$ cat config.mk
export PLATFORM = asap7
export DESIGN_NAME = uart_tx_arbiter
export DESIGN_NICKNAME = d
export VERILOG_FILES = /design/src/rtl/uart_arb_pkg.sv /design/src/rtl/uart_rr_picker.sv /design/src/rtl/uart_tx_arbiter.sv
export SDC_FILE = /design/constraint.sdc
export NUM_CORES = 1
export LEC_CHECK = 0
export ABC_AREA = 1
export BUFFER_PORTS_ARGS = -buffer_cell BUFx2_ASAP7_75t_R
export CAP_MARGIN = 10
export CORE_MARGIN = 1.5
export CORE_UTILIZATION = 30
export CORNER = TC
export CTS_BUF_LIST = BUFx4_ASAP7_75t_R BUFx8_ASAP7_75t_R BUFx16f_ASAP7_75t_R
export DETAILED_ROUTE_END_ITERATION = 8
export GPL_TIMING_DRIVEN = 0
export MAX_ROUTING_LAYER = M5
export SYNTH_ARGS = -nofsm -noshare
export SYNTH_HDL_FRONTEND = slang
export SYNTH_SLANG_ARGS = --single-unit
$ cat constraint.sdc
# times in ps, capacitances in fF
create_clock -name clk -period 460 [get_ports clk]
set_clock_uncertainty 5 [all_clocks]
set_input_delay 46 -clock clk [delete_from_list [all_inputs] [get_ports clk]]
set_output_delay 46 -clock clk [all_outputs]
set_load 1 [all_outputs]
$ cat src/rtl/uart_arb_pkg.sv
// Shared types and helpers for the UART TX arbiter.
//   arb_state_e : arbiter FSM states
//   ID_W        : grant index width for the default four-requester build
//   rr_pick     : reference round-robin selection (first requester at or
//                 after last_grant+1, wrapping modulo num)
package uart_arb_pkg;

  typedef enum logic [1:0] {
    IDLE,
    XFER,
    ABORT
  } arb_state_e;

  localparam int unsigned MAX_REQ     = 8;
  localparam int unsigned NUM_REQ_DEF = 4;
  localparam int unsigned ID_W        = $clog2(NUM_REQ_DEF);

  function automatic logic [2:0] rr_pick(input logic [MAX_REQ-1:0] req_vec,
                                         input logic [2:0]         last_grant,
                                         input int unsigned        num);
    logic [2:0] idx;
    logic       found;
    rr_pick = last_grant;
    found   = 1'b0;
    for (int unsigned k = 1; k <= num; k++) begin
      idx = 3'((32'(last_grant) + k) % num);
      if (!found && req_vec[idx]) begin
        rr_pick = idx;
        found   = 1'b1;
      end
    end
  endfunction

endpackage

$ cat src/rtl/uart_rr_picker.sv
// Combinational round-robin picker.
//   req        : request vector
//   last_grant : index served most recently (lowest priority next)
//   pick       : selected index (valid when any=1)
//   any        : at least one request present
// Requests above last_grant are masked in first; if none remain, the
// unmasked vector is searched from index 0, which gives the wrap-around.
module uart_rr_picker
  import uart_arb_pkg::*;
#(
  parameter int unsigned NUM_REQ = 4
) (
  input  logic [NUM_REQ-1:0]         req,
  input  logic [$clog2(NUM_REQ)-1:0] last_grant,
  output logic [$clog2(NUM_REQ)-1:0] pick,
  output logic                       any
);

  localparam int unsigned IW = $clog2(NUM_REQ);

  logic [NUM_REQ-1:0] hi;
  logic               found_hi;
  logic               found_lo;
  logic [IW-1:0]      pick_hi;
  logic [IW-1:0]      pick_lo;

  always_comb begin
    hi       = '0;
    found_hi = 1'b0;
    found_lo = 1'b0;
    pick_hi  = '0;
    pick_lo  = '0;
    for (int unsigned i = 0; i < NUM_REQ; i++) begin
      hi[i] = req[i] && (i > 32'(last_grant));
    end
    for (int unsigned i = 0; i < NUM_REQ; i++) begin
      if (hi[i] && !found_hi) begin
        pick_hi  = i[IW-1:0];
        found_hi = 1'b1;
      end
      if (req[i] && !found_lo) begin
        pick_lo  = i[IW-1:0];
        found_lo = 1'b1;
      end
    end
    pick = found_hi ? pick_hi : pick_lo;
    any  = |req;
  end

endmodule

$ cat src/rtl/uart_tx_arbiter.sv
// Packet-granular round-robin arbiter for the UART TX host port.
//   clk, rst            : clock, synchronous active-high reset
//   req_valid/data/last : per-requester byte stream (requester i at
//                         req_data[i*DATA_WIDTH +: DATA_WIDTH])
//   req_ready           : per-requester accept
//   flush               : software abort of the current packet
//   tx_data, tx_wr_en   : write port into the UART TX FIFO
//   tx_full             : TX FIFO full
//   abort_tx            : one-cycle abort pulse to the UART
//   grant_valid/id      : packet in progress / current owner
//   pkt_done, pkt_abort : one-cycle completion / abort pulses
module uart_tx_arbiter
  import uart_arb_pkg::*;
#(
  parameter int unsigned NUM_REQ        = 4,
  parameter int unsigned DATA_WIDTH     = 8,
  parameter int unsigned TIMEOUT_CYCLES = 1024
) (
  input  logic                          clk,
  input  logic                          rst,
  input  logic [NUM_REQ-1:0]            req_valid,
  input  logic [NUM_REQ*DATA_WIDTH-1:0] req_data,
  input  logic [NUM_REQ-1:0]            req_last,
  output logic [NUM_REQ-1:0]            req_ready,
  input  logic                          flush,
  output logic [DATA_WIDTH-1:0]         tx_data,
  output logic                          tx_wr_en,
  input  logic                          tx_full,
  output logic                          abort_tx,
  output logic                          grant_valid,
  output logic [$clog2(NUM_REQ)-1:0]    grant_id,
  output logic                          pkt_done,
  output logic                          pkt_abort
);

  localparam int unsigned GID_W = $clog2(NUM_REQ);
  localparam int unsigned CNT_W = $clog2(TIMEOUT_CYCLES + 1);
  localparam logic [CNT_W-1:0] TO_LAST = CNT_W'(TIMEOUT_CYCLES - 1);
  localparam logic [CNT_W-1:0] TO_MAX  = CNT_W'(TIMEOUT_CYCLES);

  arb_state_e             state, state_n;
  logic [GID_W-1:0]       last_grant;
  logic [GID_W-1:0]       pick;
  logic                   any_req;
  logic [CNT_W-1:0]       tcnt;
  logic                   g_valid;
  logic                   g_last;
  logic [DATA_WIDTH-1:0]  g_data;
  logic                   accept;

  uart_rr_picker #(.NUM_REQ(NUM_REQ)) u_picker (
    .req        (req_valid),
    .last_grant (last_grant),
    .pick       (pick),
    .any        (any_req)
  );

  always_comb begin
    g_valid = req_valid[grant_id];
    g_last  = req_last[grant_id];
    g_data  = req_data[int'(grant_id)*DATA_WIDTH +: DATA_WIDTH];
    accept  = (state == XFER) && g_valid && !tx_full;
  end

  always_comb begin
    state_n   = state;
    req_ready = '0;
    tx_wr_en  = 1'b0;
    tx_data   = '0;
    case (state)
      IDLE: begin
        if (any_req) state_n = XFER;
      end
      XFER: begin
        req_ready[grant_id] = !tx_full;
        tx_wr_en            = g_valid && !tx_full;
        tx_data             = g_data;
        // A last beat accepted together with flush still completes normally.
        if (accept && g_last)                  state_n = IDLE;
        else if (flush)                        state_n = ABORT;
        else if (!g_valid && tcnt == TO_LAST)  state_n = ABORT;
      end
      ABORT: state_n = IDLE;
      default: state_n = IDLE;
    endcase
  end

  assign grant_valid = (state == XFER);
  assign abort_tx    = (state == ABORT);
  assign pkt_abort   = (state == ABORT);

  always_ff @(posedge clk) begin
    if (rst) begin
      state      <= IDLE;
      grant_id   <= '0;
      last_grant <= GID_W'(NUM_REQ - 1);
      tcnt       <= '0;
      pkt_done   <= 1'b0;
    end else begin
      state    <= state_n;
      pkt_done <= accept && g_last;
      case (state)
        IDLE: begin
          if (any_req) begin
            grant_id <= pick;
            tcnt     <= '0;
          end
        end
        XFER: begin
          if (accept) begin
            tcnt <= '0;
            if (g_last) last_grant <= grant_id;
          end else if (!g_valid && tcnt != TO_MAX) begin
            tcnt <= tcnt + 1'b1;
          end
        end
        ABORT: last_grant <= grant_id;
        default: ;
      endcase
    end
  end

endmodule

[After elaboration in Yosys (flattened, before gate mapping)]
Index checks and enable logic that the tools add are counted.
Word-level totals
  bits of input ports: 44
  output and inout port bits: 19
  register bits: 18
  word-level logic and storage cells: 86
Operators by class
  equality and inequality tests: 9
  reduce and logical (&&, ||, !) cells: 30
  $lt $le $gt $ge: 5
  bitwise logic cells: 1
  add/subtract/negate cells: 1
  shifts and indexed selects: 1
  multiplexer cells: 34
Operators with widths (count)
  2-to-1 mux 11 bit: 3
  variable part select 32 x 6 -> 8 bit: 1
  2-to-1 mux 2 bit: 11
  one-hot mux 11 bit (2 select lines): 1
  logical AND 1 bit: 15
  2-to-1 mux 1 bit: 12
  adder 11 x 1 -> 11 bit, second input constant: 1
  == test 11 x 10 -> 1 bit, second input constant: 1
  inequality test 11 bit, second input constant: 1
  2-to-1 mux 8 bit: 1
  one-hot mux 2 bit (2 select lines): 2
  logical NOT 1 bit: 7
  AND reduction 3 bit: 2
  AND 4 bit: 1
  binary-select mux 1 bit (select 2 bit): 2
  > comparator 2 bit, first input constant: 2
  2-to-1 mux 4 bit: 1
  inequality test 2 x 1 -> 1 bit, second input constant: 2
  inequality test 4 x 2 -> 1 bit, second input constant: 1
  AND reduction 2 bit: 2
  nonzero test 2 bit: 2
  OR reduction 4 bit: 1
  < comparator 2 x 3 -> 1 bit, second input constant: 1
  inequality test 3 x 1 -> 1 bit, second input constant: 1
  other kinds (7): 7

[Longest topological paths before layout]
  depth after elaboration: 11
  depth in mapped cells: 10
  mapped depth without buffers: 9

[Cells and area by module]
Synthesis repeated with hierarchy kept, for this count alone.
Second synthesis, totals
  cells, all modules: 232
  area, all modules: 26.025 sq um
Modules (own cells, without submodules)
  uart_tx_arbiter: seq. area each 5.249 sq um, area an instance 24.217 sq um, cells an instance 214, times used 1
  uart_rr_picker: seq. area each 0.000 sq um, area an instance 1.808 sq um, cells an instance 18, times used 1

[Worst setup path after synthesis]
Ideal clock, no wire load.
  path kind: register to register
  start point: reg grant_id[0]
  end point: reg tcnt[6]
  data arrival time: 232.8 ps
  buffers on the path: 2
  library setup time: 21.5 ps
  clock period less this slack: 259.3 ps
  cell stages (with the launch flop): 11
  data required time: 433.5 ps
  setup slack: 200.7 ps
  cells stage by stage: DFFHQNx1 > BUFx12f > INVx8 > NAND2x1 > AOI21x1 > NOR2x2 > OAI21x1 > OAI21x1 > BUFx6f > NAND2x1 > AOI21x1
On the way
  longest elaborated chain between the ends: 6
  elaborated cells between the ends (all ways): 10
  those cells by class: 1 x eq/ne; 4 x mux; 5 x reduce/logical
RTL lines
  start: declaration: line uart_tx_arbiter.sv:31  | output logic [$clog2(NUM_REQ)-1:0] grant_id,
  start signal: assignment: line uart_tx_arbiter.sv:105  | grant_id <= pick;
  binary-select mux 1 bit (select 2 bit) *: line uart_tx_arbiter.sv:59  | g_valid = req_valid[grant_id];
  2-to-1 mux 1 bit (implied by the code) *: line uart_tx_arbiter.sv:59
  logical AND 1 bit / logical NOT 1 bit (equally long branches): line uart_tx_arbiter.sv:62, uart_tx_arbiter.sv:113
  logical AND 1 bit (on tied branches): line uart_tx_arbiter.sv:62, uart_tx_arbiter.sv:113
  inequality test 3 x 1 -> 1 bit (no source line) / 2-to-1 mux 11 bit (equally long branches)
  AND reduction 3 bit (no source line) / one-hot mux 11 bit (2 select lines) (equally long branches)
  end signal: assignment: line uart_tx_arbiter.sv:114  | tcnt <= tcnt + 1'b1;
  end: declaration: line uart_tx_arbiter.sv:45  | logic [CNT_W-1:0] tcnt;
Mark *: on every way between the ends. The rest lies on a longest branch, timed or not. The select of a mux whose other input is x is not followed.
A chain may end at the register's enable or synchronous reset.

[Worst setup path in the final report]
  start point: reg grant_id[0]
  end point: out tx_data[7]
On the way
  longest elaborated chain between the ends: 2
RTL lines
  variable part select 32 x 6 -> 8 bit: line uart_tx_arbiter.sv:61  | g_data = req_data[int'(grant_id)*DATA_WIDTH +: DATA_WIDTH];
  2-to-1 mux 8 bit: line uart_tx_arbiter.sv:70  | case (state)
  end: declaration: line uart_tx_arbiter.sv:26  | output logic [DATA_WIDTH-1:0] tx_data,
Every way passes these cells.

==> impl_metrics.toml <==
[run_status]
status = "completed"

[grt]
grt_pass1_vias = 2000
grt_util_m2_pct = 12.2
grt_use_total_pct = 5.98
grt_use_m4_pct = 0.957
grt_util_m3_pct = 7.40
grt_max_degree = 11
grt_pass1_wl_um = 918
top_usage_layer = "M2"
grt_overflow = 0

[clocking]
post-cts-setup-buffer-count = 0
cts_resized = 0
cts_max_level = 1
clkLatencyLatePin_ps = 53
cts_buffers = 3
tritoncts = "built"
cts_root_buf = "BUFx4"
numClockSinks = 18
holdBufCountCts = 0
clockBufferDepth = 2
path_clk_slew_ps = 21

[setup_path]
start_kind = "flip-flop"
r2r-start = "tcnt[1]"
rrSetupSlack_ps = 186
path_class = "reg2out"
r2r-end = "tcnt[8]"
crit_path_start = "grant_id[0]"
endpoint = "tx_data[7]"
cp.required_ps = 409
endpoint_kind = "output port"
reg2regPathDepth = 7
worstPathMaxFanout = 10
critPathArrivalTime_ps = 261

[placement]
gp_congestion = 0.492
numPortBuffers = 61
place_worst_setup_slack_ps = 184
place_hpwl_um = 477

[job]
drv_cap = 0

[timing]
relSlewSlack_pct = 78.9
setup_tns_ps = 0
period_share_pct = 67.9
tightest_slew_ps = 67.5
rsz0062_at_grt = "no"
max_freq_mhz = 3200
maxSlewViolCount = 0
fin_crit_ps = 312
setup_slack_ps = 148
hold_ws_ps = 11.9
setup_viol = 0
hold_violations = 0

[die]
num_rows = 33
dieWidth_um = 12.2
die_area_um2 = 150
pin_count = 63
die_y_um = 12.2
initial_core_util_pct = 31.3
coreArea_um2 = 81.8

[synth]
synth_seq_area_share_pct = 20.5
syn_area_um2 = 25.6
synth_seq_cells = 18
netlist_instances = 229
synth.yosys.warnings = 1
synthDistinctLibCells = 25
syn_nets = 273
synth_top_area_share_pct = 20.5
synth_area_leader_cell = "DFFHQNx1"
synth.avg_cell_area_um2 = 0.112
ys_top_cells_by_area = "DFFHQNx1 (21%), NAND2x1 (14%), NOR2x1 (11%)"

[cells_and_area]
final_cell_mix = "BUFx2 (65), NAND2x1 (42), NOR2x1 (31)"
areaGrowthSynthToFinish_pct = 26.8
final_util_pct = 39.7
antenna_cells = 0
mostFrequentLayoutCell = "BUFx2"
nNetsFinal = 339
drive_above_1_share_pct = 35.4

[min_path]
min_path_type = "in2reg"

[drt]
wl_per_cell_um = 1.59
drt-vias-per-instance = 5.87
vias = 2113
drc = 0
wirelength_um = 572
first_pass_iters = 2
ant_nets = 0
drtIter0Drc = 23

[power]
powerDensity_mw_per_mm2 = 4770
p_leak_nw = 27.6
vdd_drop_max_mv = 1.90
==> worst min path at each step <==
stage                  start       endpoint  slack (ps)  cells past startpoint
2_1_floorplan          flush       state[1]          49                      2
3_3_place_gp   last_grant[0]  last_grant[0]          68                      3
3_5_place_dp           flush       state[1]          69                      3
4_1_cts                flush       state[1]          11                      3
5_1_grt                flush       state[1]          12                      3
6_report               flush       state[1]          12                      3
==> state kept, by name, summed over array words and instances, names as in the netlist <==
name        flops
pkt_done        1
grant_id        2
last_grant      2
state           2
tcnt           11
==> logic make-up (layout without fill, tap and decap cells) <==
family / Yosys count / count (layout) / synth area share (%)
XOR/XNOR: 6 / 6 / 3.76
AO/OA/AOI/OAI: 67 / 67 / 30.3
AND/OR/NAND/NOR: 99 / 99 / 35.5
flip-flops: 18 / 18 / 20.5
buffers and inverters: 39 / 104 / 9.97
==> report_power, final <==
| part | leakage, nW | total [mW] | switching (mW) | internal (mW) |
|---|---|---|---|---|
| sequential | 3.97 | 0.0516 | 0.00200 | 0.0496 |
| clock | 0.597 | 0.0352 | 0.0161 | 0.0191 |
| combinational | 23.0 | 0.0681 | 0.0377 | 0.0304 |
==> synthesized netlist by cell type, drive strengths merged <==
cell type	number
NAND3	2
OA21	12
OR4	1
AND3	9
BUF	9
AOI21	23
OR3	3
AOI22	2
NOR3	2
DFFHQN	18
XOR2	6
OAI21	8
NAND2	42
AO22	16
NOR2	33
AND2	7
INV	30
AO21	6
==> through the flow <==
step / cells / total power, mW / instance area (um^2)
2_1_floorplan: 229 / 0.106 / 25.6
3_3_place_gp: 356 / 0.122 / 32.0
3_5_place_dp: 356 / 0.122 / 32.0
4_1_cts: 360 / 0.156 / 32.5
5_1_grt: 360 / 0.160 / 32.5
6_report: 360 / 0.155 / 32.5
==> critical path, stage by stage, from the launching register on <==
cell,delay [ps]
DFFHQNx1,61
BUFx12f,28
INVx8,10
NOR2x1,27
AO22x1,38
OA21x2,23
BUFx2,19
==> layout make-up <==
class	instances	area (um^2)
buffer	9	1.08
sequential	18	5.25
tap	66	1.92
timing repair buffer	61	4.45
clock buffer	4	0.481
multi-input combinational	172	17.8
inverter	30	1.47
fill	443	49.3
==> layer usage <==
layer	wire length, um	vias to the layer above
M3	212	122
M7	0	-
M5	30	0
M6	0	0
M2	275	1089
M1	-	880
M4	54	22
Power figures use the tool's default switching activity.
